File: src/rtl/jtag_host_pkg.sv
// Shared types and defaults for the JTAG host shifter.
package jtag_host_pkg;

    typedef enum logic [1:0] {
        ST_IDLE = 2'd0,
        ST_LOW  = 2'd1,
        ST_HIGH = 2'd2,
        ST_RESP = 2'd3
    } state_e;

    localparam int unsigned MAX_LEN_DEFAULT = 32;
    localparam int unsigned LEN_W_DEFAULT   = $clog2(MAX_LEN_DEFAULT + 1);

    typedef logic [LEN_W_DEFAULT-1:0] len_t;

endpackage

File: src/rtl/jtag_tck_div.sv
// Phase timer: pulses tick on the last system cycle of each TCK half-period.
module jtag_tck_div #(
    parameter int unsigned HalfPeriod = 6
) (
    input  logic clk_sys_i,
    input  logic rst_sys_ni,
    input  logic restart,
    input  logic enable,
    output logic tick
);

    localparam int unsigned     CntW   = (HalfPeriod > 1) ? $clog2(HalfPeriod) : 1;
    localparam logic [CntW-1:0] CntMax = CntW'(HalfPeriod - 1);

    logic [CntW-1:0] cnt_r;
    logic            tick_s;

    // Phase end when the running count reaches HalfPeriod-1.
    always_comb begin
        tick_s = enable && (cnt_r == CntMax);
    end

    // Counter restarts on accept and reloads at every phase change.
    always_ff @(posedge clk_sys_i or negedge rst_sys_ni) begin
        if (!rst_sys_ni) begin
            cnt_r <= {CntW{1'b0}};
        end else if (restart || tick_s) begin
            cnt_r <= {CntW{1'b0}};
        end else if (enable) begin
            cnt_r <= cnt_r + CntW'(1);
        end else begin
            cnt_r <= cnt_r;
        end
    end

    assign tick = tick_s;

endmodule

File: src/rtl/jtag_host_shifter.sv
// JTAG host: shifts up to MaxLen TMS/TDI bits per command and returns captured TDO.
module jtag_host_shifter
    import jtag_host_pkg::*;
#(
    parameter int unsigned HalfPeriod = 6,
    parameter int unsigned MaxLen     = MAX_LEN_DEFAULT
) (
    input  logic                           clk_sys_i,
    input  logic                           rst_sys_ni,
    input  logic                           cmd_valid,
    output logic                           cmd_ready,
    input  logic [$clog2(MaxLen+1)-1:0]    cmd_len,
    input  logic [MaxLen-1:0]              cmd_tms,
    input  logic [MaxLen-1:0]              cmd_tdi,
    input  logic                           cmd_trst,
    output logic                           rsp_valid,
    input  logic                           rsp_ready,
    output logic [MaxLen-1:0]              rsp_tdo,
    output logic                           tck_o,
    output logic                           tms_o,
    output logic                           td_o,
    output logic                           trst_no,
    input  logic                           td_i
);

    localparam int unsigned LenW = $clog2(MaxLen + 1);

    state_e            state_r;
    state_e            state_nxt_s;
    logic              accept_s;
    logic              enable_s;
    logic              tick_s;
    logic              last_bit_s;
    logic [LenW-1:0]   len_clamp_s;
    logic [LenW-1:0]   len_r;
    logic [LenW-1:0]   bit_cnt_r;
    logic [MaxLen-1:0] tms_sh_r;
    logic [MaxLen-1:0] tdi_sh_r;
    logic [MaxLen-1:0] rsp_tdo_r;
    logic              tck_r;
    logic              tms_r;
    logic              td_r;
    logic              trst_n_r;
    logic              cmd_ready_r;
    logic              rsp_valid_r;
    logic              tck_nxt_s;
    logic              cmd_ready_nxt_s;
    logic              rsp_valid_nxt_s;

    jtag_tck_div #(
        .HalfPeriod (HalfPeriod)
    ) u_tck_div (
        .clk_sys_i  (clk_sys_i),
        .rst_sys_ni (rst_sys_ni),
        .restart    (accept_s),
        .enable     (enable_s),
        .tick       (tick_s)
    );

    // Command acceptance, length clamp and phase status decode.
    always_comb begin
        accept_s   = cmd_valid && (state_r == ST_IDLE);
        enable_s   = (state_r == ST_LOW) || (state_r == ST_HIGH);
        last_bit_s = (bit_cnt_r == (len_r - LenW'(1)));
        if (cmd_len > LenW'(MaxLen)) begin
            len_clamp_s = LenW'(MaxLen);
        end else begin
            len_clamp_s = cmd_len;
        end
    end

    // State register.
    always_ff @(posedge clk_sys_i or negedge rst_sys_ni) begin
        if (!rst_sys_ni) begin
            state_r <= ST_IDLE;
        end else begin
            state_r <= state_nxt_s;
        end
    end

    // Next-state logic; a zero-length command skips straight to the response.
    always_comb begin
        state_nxt_s = state_r;
        case (state_r)
            ST_IDLE: begin
                if (accept_s) begin
                    if (len_clamp_s == {LenW{1'b0}}) begin
                        state_nxt_s = ST_RESP;
                    end else begin
                        state_nxt_s = ST_LOW;
                    end
                end else begin
                    state_nxt_s = ST_IDLE;
                end
            end
            ST_LOW: begin
                if (tick_s) begin
                    state_nxt_s = ST_HIGH;
                end else begin
                    state_nxt_s = ST_LOW;
                end
            end
            ST_HIGH: begin
                if (tick_s) begin
                    state_nxt_s = last_bit_s ? ST_RESP : ST_LOW;
                end else begin
                    state_nxt_s = ST_HIGH;
                end
            end
            ST_RESP: begin
                if (rsp_ready) begin
                    state_nxt_s = ST_IDLE;
                end else begin
                    state_nxt_s = ST_RESP;
                end
            end
            default: begin
                state_nxt_s = ST_IDLE;
            end
        endcase
    end

    // Output decode from the next state so the flops track the state exactly.
    always_comb begin
        tck_nxt_s       = (state_nxt_s == ST_HIGH);
        cmd_ready_nxt_s = (state_nxt_s == ST_IDLE);
        rsp_valid_nxt_s = (state_nxt_s == ST_RESP);
    end

    // Shift datapath: TDO is captured on the same edge that drops TCK.
    always_ff @(posedge clk_sys_i or negedge rst_sys_ni) begin
        if (!rst_sys_ni) begin
            tck_r       <= 1'b0;
            tms_r       <= 1'b1;
            td_r        <= 1'b0;
            trst_n_r    <= 1'b1;
            cmd_ready_r <= 1'b1;
            rsp_valid_r <= 1'b0;
            rsp_tdo_r   <= {MaxLen{1'b0}};
            tms_sh_r    <= {MaxLen{1'b0}};
            tdi_sh_r    <= {MaxLen{1'b0}};
            len_r       <= {LenW{1'b0}};
            bit_cnt_r   <= {LenW{1'b0}};
        end else begin
            tck_r       <= tck_nxt_s;
            cmd_ready_r <= cmd_ready_nxt_s;
            rsp_valid_r <= rsp_valid_nxt_s;
            if (accept_s) begin
                tms_sh_r  <= {1'b0, cmd_tms[MaxLen-1:1]};
                tdi_sh_r  <= {1'b0, cmd_tdi[MaxLen-1:1]};
                len_r     <= len_clamp_s;
                bit_cnt_r <= {LenW{1'b0}};
                rsp_tdo_r <= {MaxLen{1'b0}};
                if (len_clamp_s != {LenW{1'b0}}) begin
                    tms_r    <= cmd_tms[0];
                    td_r     <= cmd_tdi[0];
                    trst_n_r <= ~cmd_trst;
                end else begin
                    tms_r    <= tms_r;
                    td_r     <= td_r;
                    trst_n_r <= trst_n_r;
                end
            end else if ((state_r == ST_HIGH) && tick_s) begin
                rsp_tdo_r <= rsp_tdo_r | (MaxLen'(td_i) << bit_cnt_r);
                tms_sh_r  <= {1'b0, tms_sh_r[MaxLen-1:1]};
                tdi_sh_r  <= {1'b0, tdi_sh_r[MaxLen-1:1]};
                bit_cnt_r <= bit_cnt_r + LenW'(1);
                if (last_bit_s) begin
                    tms_r    <= tms_r;
                    td_r     <= td_r;
                    trst_n_r <= 1'b1;
                end else begin
                    tms_r    <= tms_sh_r[0];
                    td_r     <= tdi_sh_r[0];
                    trst_n_r <= trst_n_r;
                end
            end else begin
                tms_r     <= tms_r;
                td_r      <= td_r;
                trst_n_r  <= trst_n_r;
                rsp_tdo_r <= rsp_tdo_r;
                tms_sh_r  <= tms_sh_r;
                tdi_sh_r  <= tdi_sh_r;
                len_r     <= len_r;
                bit_cnt_r <= bit_cnt_r;
            end
        end
    end

    assign tck_o     = tck_r;
    assign tms_o     = tms_r;
    assign td_o      = td_r;
    assign trst_no   = trst_n_r;
    assign cmd_ready = cmd_ready_r;
    assign rsp_valid = rsp_valid_r;
    assign rsp_tdo   = rsp_tdo_r;

endmodule

File: config.mk
export PLATFORM = asap7
export DESIGN_NAME = jtag_host_shifter
export DESIGN_NICKNAME = d
export VERILOG_FILES = /design/src/rtl/jtag_host_pkg.sv /design/src/rtl/jtag_tck_div.sv /design/src/rtl/jtag_host_shifter.sv
export SDC_FILE = /design/constraint.sdc
export NUM_CORES = 1
export LEC_CHECK = 0
export BUFFER_PORTS_ARGS = -buffer_cell BUFx2_ASAP7_75t_R
export CAP_MARGIN = 15
export CELL_PAD_IN_SITES_DETAIL_PLACEMENT = 0
export CELL_PAD_IN_SITES_GLOBAL_PLACEMENT = 2
export CORE_MARGIN = 0.75
export CORE_UTILIZATION = 41
export CORNER = BC
export DETAILED_ROUTE_END_ITERATION = 10
export PLACE_DENSITY = 0.9
export SYNTH_ARGS = -nofsm -noshare
export SYNTH_HDL_FRONTEND = slang
export SYNTH_SLANG_ARGS = --single-unit
export TNS_END_PERCENT = 100
File: constraint.sdc
# times in ps, capacitances in fF
create_clock -name clk_sys_i -period 548 [get_ports clk_sys_i]
set_input_delay 109.6 -clock clk_sys_i [delete_from_list [all_inputs] [get_ports clk_sys_i]]
set_output_delay 109.6 -clock clk_sys_i [all_outputs]
set_load 1 [all_outputs]
-- Word level (Yosys, flattened, before mapping)
Index checks and enable logic that the tools add are counted.
- reductions and logical operators: 14
- $lt $le $gt $ge: 1
- multiply operators: 0
- div/mod/pow operators: 0
- equality and inequality tests: 9
- bitwise gates (word level): 2
- multiplexer cells: 30
- $add $sub $neg: 3
- shift-type cells: 1
- operators with widths (cell ; number):
    32-bit 2-to-1 mux ; 6
    32-bit OR ; 1
    1-bit by 6-bit << shifter with 32-bit output ; 1
    6-bit 2-to-1 mux ; 3
    1-bit 2-to-1 mux ; 12
    2-bit 2-to-1 mux ; 6
    2-bit equality test, second input constant ; 4
    2-bit case mux with 4 select lines ; 1
    6-bit by 1-bit adder with 6-bit output, second input constant ; 1
    6-bit equality test ; 1
    6-bit > comparator, second input constant ; 1
    6-bit zero test ; 1
    3-bit 2-to-1 mux ; 2
    3-bit AND reduction ; 2
    2-bit nonzero test ; 3
    6-bit nonzero test ; 1
    6-bit by 1-bit subtractor with 6-bit output, second input constant ; 1
    2-bit zero test ; 2
    3-bit by 1-bit adder with 3-bit output, second input constant ; 1
    3-bit equality test, second input constant ; 1
    1-bit logical AND ; 3
    2-bit by 1-bit equality test with 1-bit output, second input constant ; 1
    1-bit logical OR ; 2
    2-bit by 1-bit inequality test with 1-bit output, second input constant ; 1
    other kinds (2) ; 2
- memory bits (read-only): 0
- memories: 0
- latch bits: 0
- memory bits (writable): 0
- logic and storage cells: 73
- input bits: 76
- register bits: 119
- output and inout bits: 38

-- Depth between registers and ports, before layout
Gate-level depths: netlist (run 1).
- depth after elaboration: 7
- mapped depth: 7
- depth with buffers taken out: 6

-- By module
A second synthesis (run 1) with hierarchy kept.
- cell total of the unflattened synthesis: 642
- area total of the unflattened synthesis: 88.224 um2
- by module, submodules not included (module ; cells each ; sequential area each (um2) ; instances ; area each (um2)):
    jtag_host_shifter ; 625 ; 43.215 ; 1 ; 85.876
    jtag_tck_div ; 17 ; 1.137 ; 1 ; 2.347

-- Worst setup path before layout (run 1)
No wires, ideal clock.
- path kind: input -> register
- start point: input cmd_valid
- end point: register rsp_tdo_r[18], in the netlist rsp_tdo[18]
- cell stages on the path: 5
- arrival: 219.0 ps
- library setup time: 14.7 ps
- buffers on the path: 1
- required time: 533.3 ps
- path slack: 314.3 ps
- cell sequence: AND3x1 -> OA21x2 -> BUFx3 -> AND5x1 -> OA21x2
- longest elaborated chain between the ends: 2
- RTL lines (what ; RTL line ; text):
    from (decl) ; jtag_host_shifter.sv:10 ; input logic cmd_valid,
    1-bit logical AND * ; jtag_host_shifter.sv:62 ; accept_s = cmd_valid && (state_r == ST_IDLE);
    32-bit 2-to-1 mux or 2-bit nonzero test (tied branches) ; n/a ;
    to (signal assigned) ; jtag_host_shifter.sv:139 ; rsp_tdo_r <= {MaxLen{1'b0}};
    to (signal assigned) ; jtag_host_shifter.sv:153 ; rsp_tdo_r <= {MaxLen{1'b0}};
    to (signal assigned) ; jtag_host_shifter.sv:164 ; rsp_tdo_r <= rsp_tdo_r | (MaxLen'(td_i) << bit_cnt_r);
    to (decl) ; jtag_host_shifter.sv:39 ; logic [MaxLen-1:0] rsp_tdo_r;
Mark *: on every way between the ends. The rest lies on a longest branch, timed or not.
A chain may end at the register's enable or synchronous reset.

-- Final worst setup path (run 1)
- start point: register state_r[0]
- end point: register bit_cnt_r[3]
- longest elaborated chain between the ends: 5
- RTL lines (what ; RTL line ; text):
    from (decl) ; jtag_host_shifter.sv:28 ; state_e state_r;
    from (signal assigned) ; jtag_host_shifter.sv:77 ; state_r <= state_nxt_s;
    2-bit by 1-bit equality test with 1-bit output or 2-bit equality test (tied branches) ; jtag_host_shifter.sv:63, jtag_host_shifter.sv:163 ;
    1-bit logical OR ; jtag_host_shifter.sv:63 ; enable_s = (state_r == ST_LOW) || (state_r == ST_HIGH);
    1-bit logical AND ; jtag_tck_div.sv:20 ; tick_s = enable && (cnt_r == CntMax);
    1-bit logical AND ; jtag_host_shifter.sv:163 ; end else if ((state_r == ST_HIGH) && tick_s) begin
    2-bit nonzero test (no source line) ; n/a ;
    to (signal assigned) ; jtag_host_shifter.sv:152 ; bit_cnt_r <= {LenW{1'b0}};
    to (signal assigned) ; jtag_host_shifter.sv:167 ; bit_cnt_r <= bit_cnt_r + LenW'(1);
    to (signal assigned) ; jtag_host_shifter.sv:185 ; bit_cnt_r <= bit_cnt_r;
    to (decl) ; jtag_host_shifter.sv:36 ; logic [LenW-1:0] bit_cnt_r;
Several ways; a longest one is shown, not always the timed one.

==> qor.log, run 1 <==
[finish] share of post-route cells with drive strength above 1 0.306
[sta] final-report max-slew violation count 0
[synth] Synth Instances 602
[die] Top-Level Pins 114
[sta] total negative slack for setup checks 0 ps
[detailed_routing] Vias/cell 6.58
[sta] final worst-path cycle share 0.600
[clock_tree] H-tree levels 4
[synth] synthesis warning total 1
[worst_setup_path] worst-path fanout max 37
[die] die outline height 16.0 microns
[finish] Nets 891
[detailed_routing] total number of vias 6,148
[synth] ys async rst share 1.00
[worst_setup_path] Worst Path Class, Setup flop to flop
[finish] multi-input combinational cell area 33.9 sq um
[detailed_routing] number of detailed-route iterations in the first pass 3
[synth] Synth cell types 33
[detailed_routing] DRC violations left 0
[sta] Hold Fails Final Rpt 0
[pwr] P per Cell Area 5690 nW/um^2
[finish] sequential cell area 44.4 sq um
[clock_tree] post-cts resize count 0
[die] horizontal die dimension 16.0 microns
[sta] slew at the pin with the worst max-slew slack 142 ps
[clock_tree] clock insertion delay at the later pin of the skew report 62 ps
[detailed_routing] M3 wirelength from detailed routing 800 microns
[synth] mean cell area of the mapped netlist 0.143 sq um
[pwr] peak supply drop 0.00217 V
[synth] sequential element share of the synthesized area 0.514
[placed_design] post-placement cell area 101 sq um
[worst_hold_path] count of cells along the worst hold path 2
[clock_tree] postcts setup bufs 0
[placed_design] Final GP Congestion 0.546
[sta] worst setup skew after layout 3.40 ps
[worst_hold_path] critical hold path startpoint rsp_tdo[6]
[placed_design] detailed-placement wirelength estimate 1200 microns
[clock_tree] clock tree root driver cell BUFx4_ASAP7_75t_R
[worst_setup_path] CP Launch Point state_r[0]
[job] max_cap viols 0
[die] full die area 256 sq um
[outcome] status completed
[pwr] LEAKAGE 55.5 nW
[global_routing] first-pass GRT wire length 2760 microns
[detailed_routing] post-route ant nets 0
[finish] area added between synthesis and finish 22.7%
[synth] flop and latch count out of synthesis 117
[sta] worst hold slack across all endpoints 46.9 ps
[sta] maximum clock frequency 3.04 GHz
[worst_setup_path] data required time of the critical path 593 ps
[sta] headroom to the max-slew limit 0.557
[clock_tree] Clock Sinks 117
[clock_tree] clock-pin slew on the worst setup and hold paths 11 ps
[synth] synth top area cells DFFASRHQNx1_ASAP7_75t_R (51%), AO21x1_ASAP7_75t_R (8.4%), INVx1_ASAP7_75t_R (5.9%), OA211x2_ASAP7_75t_R (5.0%), AO22x1_ASAP7_75t_R (4.7%)
[sta] RSZ-0062 raised after global routing false
[detailed_routing] Detail Route M4 WL 139 microns
[detailed_routing] detailed router's first-iteration violation count 198
[finish] post-route design area 106 sq um
[sta] final critical delay including setup and external delays 329 ps
[worst_setup_path] logic depth of the worst register-to-register path 6
[synth] combined area of all synthesized cells 86.4 sq um
[finish] Core Util, Final 0.512
[synth] most used standard cell by instance count after synthesis DFFASRHQNx1_ASAP7_75t_R
[sta] setup violation total in the final timing report 0
[die] Core Box Area 207 sq um
[die] Initial Utilization 0.417
[finish] number of fillers in the final layout 1,133
[global_routing] Overflow after GRT 0
[worst_setup_path] startpoint types flop
[worst_setup_path] Reg2Reg Launch Point state_r[0]
[placed_design] total of buffers placed on input and output ports 113
[clock_tree] TritonCTS clock tree done
[die] # rows 53
[clock_tree] clock buffer depth 2
[synth] top-area cell type share of the netlist area 0.514
[finish] final antenna diode count 0
[worst_hold_path] class of the worst hold path flop to flop
[detailed_routing] post-detailed-routing wire length 1710 microns
[detailed_routing] M2 wire length 678 microns
[worst_setup_path] Worst EP arrival 374 ps
[clock_tree] number of buffers inserted by hold repair at cts 0
[detailed_routing] routed length per placed instance 1.83 microns
[synth] top cell type by total area after synthesis DFFASRHQNx1_ASAP7_75t_R
[global_routing] largest net degree at the start of global routing 75
[synth] synth cell count leaders DFFASRHQNx1_ASAP7_75t_R (117), INVx1_ASAP7_75t_R (116), AO21x1_ASAP7_75t_R (83), OA211x2_ASAP7_75t_R (37), NAND2x1_ASAP7_75t_R (35)
[clock_tree] clock buffer count from CTS 17
[global_routing] number of global-route vias before repair 5,739
[synth] top_reg_cell synth DFFASRHQNx1_ASAP7_75t_R
[worst_setup_path] Worst Setup End Kind flop
[global_routing] overall track demand over capacity in global routing 0.0825
[metal layers]
| layer | vias to the layer above | GRT usage | share of wire |
|---|---|---|---|
| M3 | 330 | 0.154 | 0.47 |
| M5 | 0 | 0.0357 | 0.050 |
| M4 | 84 | 0.0272 | 0.082 |
| M1 | 2336 | - | - |
| M7 | - | 0 | 0 |
| M6 | 0 | 0 | 0 |
| M2 | 3398 | 0.191 | 0.40 |
[worst paths after layout]
path	endpoint	slack [ps]
worst max-delay path	bit_cnt_r[3]	219
worst min-delay path	rsp_tdo[6]	47
worst max register to register	bit_cnt_r[3]	219
worst min register to register	rsp_tdo[6]	47
max in group asynchronous	rsp_tdo[5]	380
min in group asynchronous	tms_sh_r[3]	52
[where the power goes]
part           internal [mW]  switching [mW]
combinational         0.0116          0.0190
clock                  0.246           0.144
sequential             0.181        0.000158
[flip-flops by register name, summed over array words and instances (netlist names), 2 cells and up]
register / cells
bit_cnt_r: 6
tdi_sh_r: 31
tms_sh_r: 31
len_r: 6
u_tck_div.cnt_r: 3
state_r: 2
rsp_tdo: 32
[stage by stage]
stage / setup WS, ps / instances / power, mW
floorplan: 314 / 718 / 0.195
global placement: 233 / 901 / 0.215
detailed placement: 228 / 902 / 0.216
CTS: 223 / 934 / 0.606
global route: 211 / 934 / 0.619
finish: 219 / 934 / 0.602
[layout make-up]
type	instances	area share
tap	106	0.0292
clock buffer	23	0.0439
multi-input combinational	327	0.320
timing repair buffer	118	0.0842
sequential	117	0.419
tie	117	0.0483
clock inverter	9	0.00716
inverter	117	0.0484
[layout by cell type (no fill, tap or decap), types with 5 or more instances in the layout]
| master | synthesis | final |
|---|---|---|
| AO22x1_ASAP7_75t_R | 31 | 31 |
| BUFx2_ASAP7_75t_R | 34 | 112 |
| OA21x2_ASAP7_75t_R | 21 | 21 |
| BUFx3_ASAP7_75t_R | 5 | 5 |
| DFFASRHQNx1_ASAP7_75t_R | 117 | 117 |
| INVx1_ASAP7_75t_R | 116 | 116 |
| INVx4_ASAP7_75t_R | 0 | 5 |
| NOR2x1_ASAP7_75t_R | 7 | 7 |
| AO32x1_ASAP7_75t_R | 11 | 11 |
| XNOR2x2_ASAP7_75t_R | 9 | 9 |
| OR2x2_ASAP7_75t_R | 5 | 5 |
| AND2x2_ASAP7_75t_R | 22 | 22 |
| AND4x1_ASAP7_75t_R | 9 | 9 |
| AND3x1_ASAP7_75t_R | 26 | 26 |
| NAND2x1_ASAP7_75t_R | 35 | 35 |
| AO21x1_ASAP7_75t_R | 83 | 83 |
| OA211x2_ASAP7_75t_R | 37 | 37 |
| TIEHIx1_ASAP7_75t_R | 1 | 117 |
| OR3x1_ASAP7_75t_R | 5 | 5 |
| BUFx10_ASAP7_75t_R | 0 | 16 |
[critical path: stages (launching register included)]
cell                     delay, ps
DFFASRHQNx1_ASAP7_75t_R         79
INVx1_ASAP7_75t_R               24
OR5x2_ASAP7_75t_R               75
BUFx3_ASAP7_75t_R               47
OR4x1_ASAP7_75t_R               37
XNOR2x2_ASAP7_75t_R             23
AND2x2_ASAP7_75t_R              14
[logic make-up after synthesis]
| family | count (synthesis) | synth area share |
|---|---|---|
| AO/OA/AOI/OAI | 188 | 0.231 |
| buffers and inverters | 157 | 0.0949 |
| flip-flops | 117 | 0.514 |
| XOR/XNOR | 11 | 0.0204 |
| other | 1 | 0.000506 |
| AND/OR/NAND/NOR | 127 | 0.139 |
| adder cells (fa/ha/maj) | 1 | 0.00152 |
(Power assumes the default switching activity.)
==> run 2, diff against run 1 <==
- ABC_AREA: default -> 1
- CORE_UTILIZATION: 41 -> 34
- PLACE_DENSITY: 0.9 -> 0.8
- clock period: 548 -> 264 ps (I/O delays scaled with it)
==> run 2 against run 1 <==
Combinational power rose to 31 times the previous value; fmax up 46%; register-to-register slack worse by 180 ps; sequential cell count stayed put; core utilization shrank 8.7 points; sequential power grew to 5.3 times the previous value; global-route usage down 1.3 points; final cell count up 4.2%; area after synthesis is 1.8% higher.
==> qor.log, run 2 <==
[pwr] NetSw 0.900 mW
[synth] most used standard cell by instance count after synthesis INVx1_ASAP7_75t_R
[placed_design] Final GP Congestion 0.526
[synth] synth top area cells DFFASRHQNx1_ASAP7_75t_R (50%), AO221x1_ASAP7_75t_R (9.9%), AND2x2_ASAP7_75t_R (9.7%), INVx1_ASAP7_75t_R (6.7%), AO21x1_ASAP7_75t_R (3.8%)
[finish] number of fillers in the final layout 1,348
[worst_setup_path] Max stage delay on crit path 48 ps
[finish] sequential cell area 44.4 sq um
[worst_setup_path] worst-path fanout max 62
[clock_tree] Clock Sinks 117
[die] Core Box Area 255 sq um
[finish] final instance count without filler cells 973
[detailed_routing] DRC violations left 0
[detailed_routing] routed length per placed instance 1.76 microns
[worst_setup_path] R2R Path End tms_sh_r[18]
[clock_tree] clock tree root driver cell BUFx4_ASAP7_75t_R
[detailed_routing] Vias/cell 6.21
[worst_hold_path] critical hold path startpoint cmd_tdi[31]
[clock_tree] H-tree levels 4
[die] full die area 309 sq um
[pwr] LEAKAGE 51.5 nW
[pwr] proportion of power drawn by the clock network 0.280
[detailed_routing] total number of vias 6,047
[placed_design] total of buffers placed on input and output ports 113
[synth] combined area of all synthesized cells 87.9 sq um
[detailed_routing] post-route ant nets 0
[job] max_cap viols 0
[sta] final critical delay including setup and external delays 225 ps
[synth] Synth cell types 31
[global_routing] number of global-route vias before repair 5,782
[finish] share of post-route cells with drive strength above 1 0.339
[finish] multi-input combinational cell area 34.5 sq um
[pwr] peak supply drop 0.00652 V
[die] die outline height 17.6 microns
[synth] top-area cell type share of the netlist area 0.504
[worst_setup_path] Worst EP arrival 280 ps
[synth] mean cell area of the mapped netlist 0.143 sq um
[sta] final-report max-slew violation count 0
[worst_setup_path] Worst Path Class, Setup flop to flop
[clock_tree] number of buffers inserted by hold repair at cts 0
[placed_design] post-placement cell area 104 sq um
[finish] post-route design area 109 sq um
[sta] setup violation total in the final timing report 0
[worst_hold_path] class of the worst hold path input pin to flop
[global_routing] overall track demand over capacity in global routing 0.0698
[clock_tree] clock buffer depth 2
[placed_design] detailed-placement wirelength estimate 1280 microns
[synth] top_reg_cell synth DFFASRHQNx1_ASAP7_75t_R
[detailed_routing] Detail Route M4 WL 143 microns
[pwr] share of power burned in combinational logic 0.360
[synth] sequential element share of the synthesized area 0.504
[die] Initial Utilization 0.344
[synth] Synth Instances 614
[worst_setup_path] logic depth of the worst register-to-register path 6
[synth] top cell type by total area after synthesis DFFASRHQNx1_ASAP7_75t_R
[clock_tree] post-cts resize count 0
[global_routing] Overflow after GRT 0
[synth] synth cell count leaders INVx1_ASAP7_75t_R (134), DFFASRHQNx1_ASAP7_75t_R (117), AND2x2_ASAP7_75t_R (98), AO221x1_ASAP7_75t_R (60), AO21x1_ASAP7_75t_R (38)
[worst_setup_path] startpoint types flop
[die] # rows 59
[detailed_routing] detailed router's first-iteration violation count 106
[clock_tree] postcts setup bufs 0
[synth] synthesis warning total 1
[sta] total negative slack for setup checks 0 ps
[finish] final antenna diode count 0
[synth] ys async rst share 1.00
[pwr] internal power contribution 1.76 mW
[worst_setup_path] Worst Setup End Kind flop
[clock_tree] TritonCTS clock tree done
[sta] RSZ-0062 raised after global routing false
[outcome] status completed
[sta] final worst-path cycle share 0.851
[die] Top-Level Pins 114
[detailed_routing] M2 wire length 707 microns
[sta] maximum clock frequency 4.45 GHz
[clock_tree] clock insertion delay at the later pin of the skew report 61 ps
[detailed_routing] number of detailed-route iterations in the first pass 4
[pwr] sequential cell fraction of total power 0.359
[finish] commonest cells after routing, fill and taps aside INVx1_ASAP7_75t_R (133), DFFASRHQNx1_ASAP7_75t_R (117), TIEHIx1_ASAP7_75t_R (117)
[sta] headroom to the max-slew limit 0.617
[worst_hold_path] hold worst-path end tdi_sh_r[30]
[pwr] fraction of power spent switching nets 0.339
[global_routing] largest net degree at the start of global routing 63
[pwr] overall power consumption 2.66 mW
[finish] Nets 920
[die] horizontal die dimension 17.6 microns
[detailed_routing] M3 wirelength from detailed routing 814 microns
[sta] worst setup skew after layout 3.55 ps
[worst_hold_path] count of cells along the worst hold path 2
[sta] slew at the pin with the worst max-slew slack 123 ps
[placed_design] number of placed instances, taps included 943
[worst_setup_path] Reg2Reg Launch Point state_r[1]
[finish] flip-flop count of the largest register, all copies and words added 32
[worst_setup_path] critical-path cell list INVx1 > OR3x1 > NAND2x2 > INVx2 > BUFx6f > AO221x1
[worst_setup_path] flop2flop setup slack 39 ps
[clock_tree] clock-pin slew on the worst setup and hold paths 11 ps
[synth] flop and latch count out of synthesis 117
[pwr] P per Cell Area 24,500 nW/um^2
[global_routing] first-pass GRT wire length 2730 microns
[worst_setup_path] Critical Path Slowest Stage Cell DFFASRHQNx1_ASAP7_75t_R
[detailed_routing] post-detailed-routing wire length 1710 microns
[finish] area added between synthesis and finish 23.4%
[clock_tree] clock buffer count from CTS 17
[worst_setup_path] data required time of the critical path 319 ps
[sta] Hold Fails Final Rpt 0
[placed_design] Post-Place Worst Slack 34.1 ps
[sta] final critical-path setup slack 39.4 ps
[finish] most common library cell in the layout ignoring fill and taps INVx1_ASAP7_75t_R
==> run 2: cell count changes after synthesis, sizes merged, moves of 11 or more <==
| cell | before | now |
|---|---|---|
| AO21 | 83 | 38 |
| AND2 | 22 | 100 |
| AO22 | 31 | 5 |
| AO221 | 2 | 60 |
| OA21 | 21 | 4 |
| OA211 | 37 | 2 |
| NAND2 | 35 | 18 |
| NOR2 | 7 | 30 |
| AND3 | 26 | 11 |
| INV | 117 | 141 |
| AO32 | 11 | 0 |
==> run 2: area by class of cell <==
class / count / area share
inverters: 141 / 0.0579
well taps: 118 / 0.0317
repair buffers: 130 / 0.0919
clock buffers: 23 / 0.0395
clock inverters: 7 / 0.00511
flip-flops and latches: 117 / 0.409
multi-input cells: 320 / 0.318
tie cells: 117 / 0.0472
==> run 2: kinds of logic (layout without fill, tap and decap cells) <==
kind of cell    after synthesis  after routing  share of synthesized area
simple gates                187            187                      0.205
buf+inv                     176            301                      0.103
flops                       117            117                      0.504
xor+xnor                      7              7                     0.0128
other cells                   1            117                   0.000497
compound gates              126            126                      0.175
==> run 2: worst max path at each step <==
stage | startpoint | to | slack, ps | cells past startpoint
2_1_floorplan | u_tck_div.cnt_r[0] | rsp_tdo[23] | 69 | 9
3_3_place_gp | cmd_valid | tms_sh_r[23] | 37 | 7
3_5_place_dp | cmd_valid | tms_sh_r[23] | 34 | 7
4_1_cts | state_r[1] | trst_no | 43 | 6
5_1_grt | state_r[1] | tdi_sh_r[5] | 28 | 6
6_report | state_r[1] | tms_sh_r[18] | 39 | 6
==> run 2: metal layers <==
| layer | part of all wire | global-route usage | up-vias |
|---|---|---|---|
| M1 | - | - | 2337 |
| M2 | 0.41 | 0.165 | 3328 |
| M3 | 0.48 | 0.136 | 326 |
| M4 | 0.084 | 0.0232 | 56 |
| M5 | 0.025 | 0.0204 | 0 |
| M6 | 0 | 0 | 0 |
| M7 | 0 | 0 | - |
==> run 2: metrics by stage <==
step / utilization / hold WS (ps)
2_1_floorplan: - / 27.0
3_3_place_gp: 0.406 / 39.9
3_5_place_dp: 0.406 / 40.1
4_1_cts: 0.425 / 3.02
5_1_grt: 0.425 / 1.68
6_report: 0.425 / 4.40
==> run 2: power groups by stage <==
stage	clock network, mW	registers [mW]	logic (mW)
after global placement	0	0.964	0.957
after floorplan	0	0.946	0.871
after detailed placement	0	0.966	0.961
final	0.745	0.955	0.957
after global routing	0.777	0.966	1.02
after CTS	0.755	0.957	0.963
==> run 2: critical path, delay by kind of cell, from the launching register on <==
| family | cells | cell delay [ps] |
|---|---|---|
| AOI/OAI and AO/OA | 1 | 34 |
| buffers and inverters | 3 | 44 |
| DFF | 1 | 48 |
| and+or+nand+nor | 2 | 70 |
==> run 3, diff against run 2 <==
- PLACE_DENSITY: 0.8 -> 0.76
==> run 3 against run 2 <==
Final cell count shrank 0.41%; die area is the same; first-iteration DRC count grew 130%; non-clock buffer count shrank 5; via count grew 1.4%; combinational power grew 0.6%.
==> qor.log, run 3 (synthesized netlist as in run 2, its figures left out) <==
[detailed_routing] Vias/cell 6.33
[sta] final-report max-slew violation count 0
[clock_tree] H-tree levels 4
[clock_tree] clock-pin slew on the worst setup and hold paths 10 ps
[finish] area added between synthesis and finish 23.7%
[detailed_routing] routed length per placed instance 1.84 microns
[clock_tree] postcts setup bufs 0
[sta] maximum clock frequency 4.01 GHz
[sta] worst setup skew after layout 3.31 ps
[worst_setup_path] data required time of the critical path 309 ps
[global_routing] largest net degree at the start of global routing 82
[detailed_routing] total number of vias 6,134
[clock_tree] clock insertion delay at the later pin of the skew report 60 ps
[global_routing] first-pass GRT wire length 2830 microns
[global_routing] overall track demand over capacity in global routing 0.0725
[sta] setup violation total in the final timing report 0
[finish] Nets 915
[worst_setup_path] Worst Path Class, Setup flop to flop
[finish] share of post-route cells with drive strength above 1 0.336
[die] full die area 309 sq um
[placed_design] detailed-placement wirelength estimate 1310 microns
[clock_tree] Clock Sinks 117
[clock_tree] clock buffer count from CTS 17
[finish] most common library cell in the layout ignoring fill and taps INVx1_ASAP7_75t_R
[sta] RSZ-0062 raised after global routing false
[global_routing] number of global-route vias before repair 5,814
[sta] Hold Fails Final Rpt 0
[clock_tree] post-cts resize count 0
[detailed_routing] detailed router's first-iteration violation count 249
[outcome] status completed
[worst_setup_path] Worst EP arrival 294 ps
[sta] worst hold slack across all endpoints 5.41 ps
[clock_tree] clock tree root driver cell BUFx4_ASAP7_75t_R
[placed_design] number of placed instances, taps included 937
[sta] slew at the pin with the worst max-slew slack 143 ps
[finish] final instance count without filler cells 969
[die] Core Box Area 255 sq um
[finish] commonest cells after routing, fill and taps aside INVx1_ASAP7_75t_R (133), DFFASRHQNx1_ASAP7_75t_R (117), TIEHIx1_ASAP7_75t_R (117)
[sta] total negative slack for setup checks 0 ps
[worst_hold_path] class of the worst hold path input pin to flop
[pwr] overall power consumption 2.71 mW
[pwr] peak supply drop 0.00743 V
[pwr] LEAKAGE 51.8 nW
[finish] final antenna diode count 0
[worst_setup_path] worst-path fanout max 60
[sta] final worst-path cycle share 0.944
[global_routing] Overflow after GRT 0
[worst_setup_path] startpoint types flop
[sta] final critical delay including setup and external delays 249 ps
[die] horizontal die dimension 17.6 microns
[die] die outline height 17.6 microns
[clock_tree] clock buffer depth 2
[detailed_routing] number of detailed-route iterations in the first pass 4
[worst_setup_path] Worst Setup End Kind flop
[detailed_routing] post-detailed-routing wire length 1780 microns
[finish] multi-input combinational cell area 34.5 sq um
[pwr] P per Cell Area 24,900 nW/um^2
[job] max_cap viols 0
[finish] number of fillers in the final layout 1,339
[detailed_routing] DRC violations left 0
[placed_design] total of buffers placed on input and output ports 113
[clock_tree] TritonCTS clock tree done
[die] Initial Utilization 0.344
[finish] sequential cell area 44.4 sq um
[placed_design] Final GP Congestion 0.521
[die] # rows 59
[die] Top-Level Pins 114
[detailed_routing] post-route ant nets 0
[finish] flip-flop count of the largest register, all copies and words added 32
[sta] headroom to the max-slew limit 0.554
[run 3: final timing paths]
path / cells after the start / slack, ps / from / endpoint
max in group asynchronous: 3 / 180 / rst_sys_ni / tms_sh_r[6]
min in group asynchronous: 2 / 10 / rst_sys_ni / rsp_tdo[23]
max: 6 / 15 / u_tck_div.cnt_r[0] / tdi_sh_r[4]
max reg2reg: 6 / 15 / u_tck_div.cnt_r[0] / tdi_sh_r[4]
min reg2reg: 1 / 40 / trst_no / trst_no
min: 2 / 5 / cmd_len[3] / len_r[3]
[run 3: what timing repair did]
| item | 4_1_cts | 5_1_grt |
|---|---|---|
| hold endpoints to repair | 2 | 0 |
| hold buffers | 1 | 0 |
| endpoints found under the setup margin | 0 | 0 |
[run 3: power breakdown]
part	total (mW)	switching [mW]	internal (mW)
Clock	0.791	0.283	0.509
Sequential	0.957	0.0938	0.863
Combinational	0.963	0.530	0.433
Total	2.71	0.906	1.81
[run 3: final cells by class]
type | count | share of cell area
Clock buffer | 26 | 0.0442
Clock inverter | 5 | 0.00402
Inverter | 141 | 0.0578
Multi-Input combinational cell | 320 | 0.317
Sequential cell | 117 | 0.408
Tap cell | 118 | 0.0316
Tie cell | 117 | 0.0470
Timing Repair Buffer | 125 | 0.0907
[run 3: metrics by stage]
step / utilization / cell area, sq um / worst slack (ps)
final: 0.426 / 109 / 14.8
after global routing: 0.426 / 109 / 12.0
after CTS: 0.426 / 109 / 36.8
after detailed placement: 0.405 / 103 / 27.7
after global placement: 0.405 / 103 / 31.7
after floorplan: - / 93.0 / 68.8
[run 3: routing by layer]
layer,global-route usage,up-vias,routed length (microns),share of wire
M7,0,-,0,0
M6,0,0,0,0
M5,0.0223,0,51,0.029
M4,0.0237,64,145,0.081
M3,0.140,341,855,0.48
M2,0.171,3401,732,0.41
M1,-,2328,-,-
[run 3: critical path, cell delays in order (launching register included)]
cell	delay [ps]
DFFASRHQNx1_ASAP7_75t_R	45
INVx2_ASAP7_75t_R	13
AND3x2_ASAP7_75t_R	31
NAND2x2_ASAP7_75t_R	15
INVx1_ASAP7_75t_R	25
BUFx6f_ASAP7_75t_R	22
AO221x1_ASAP7_75t_R	37
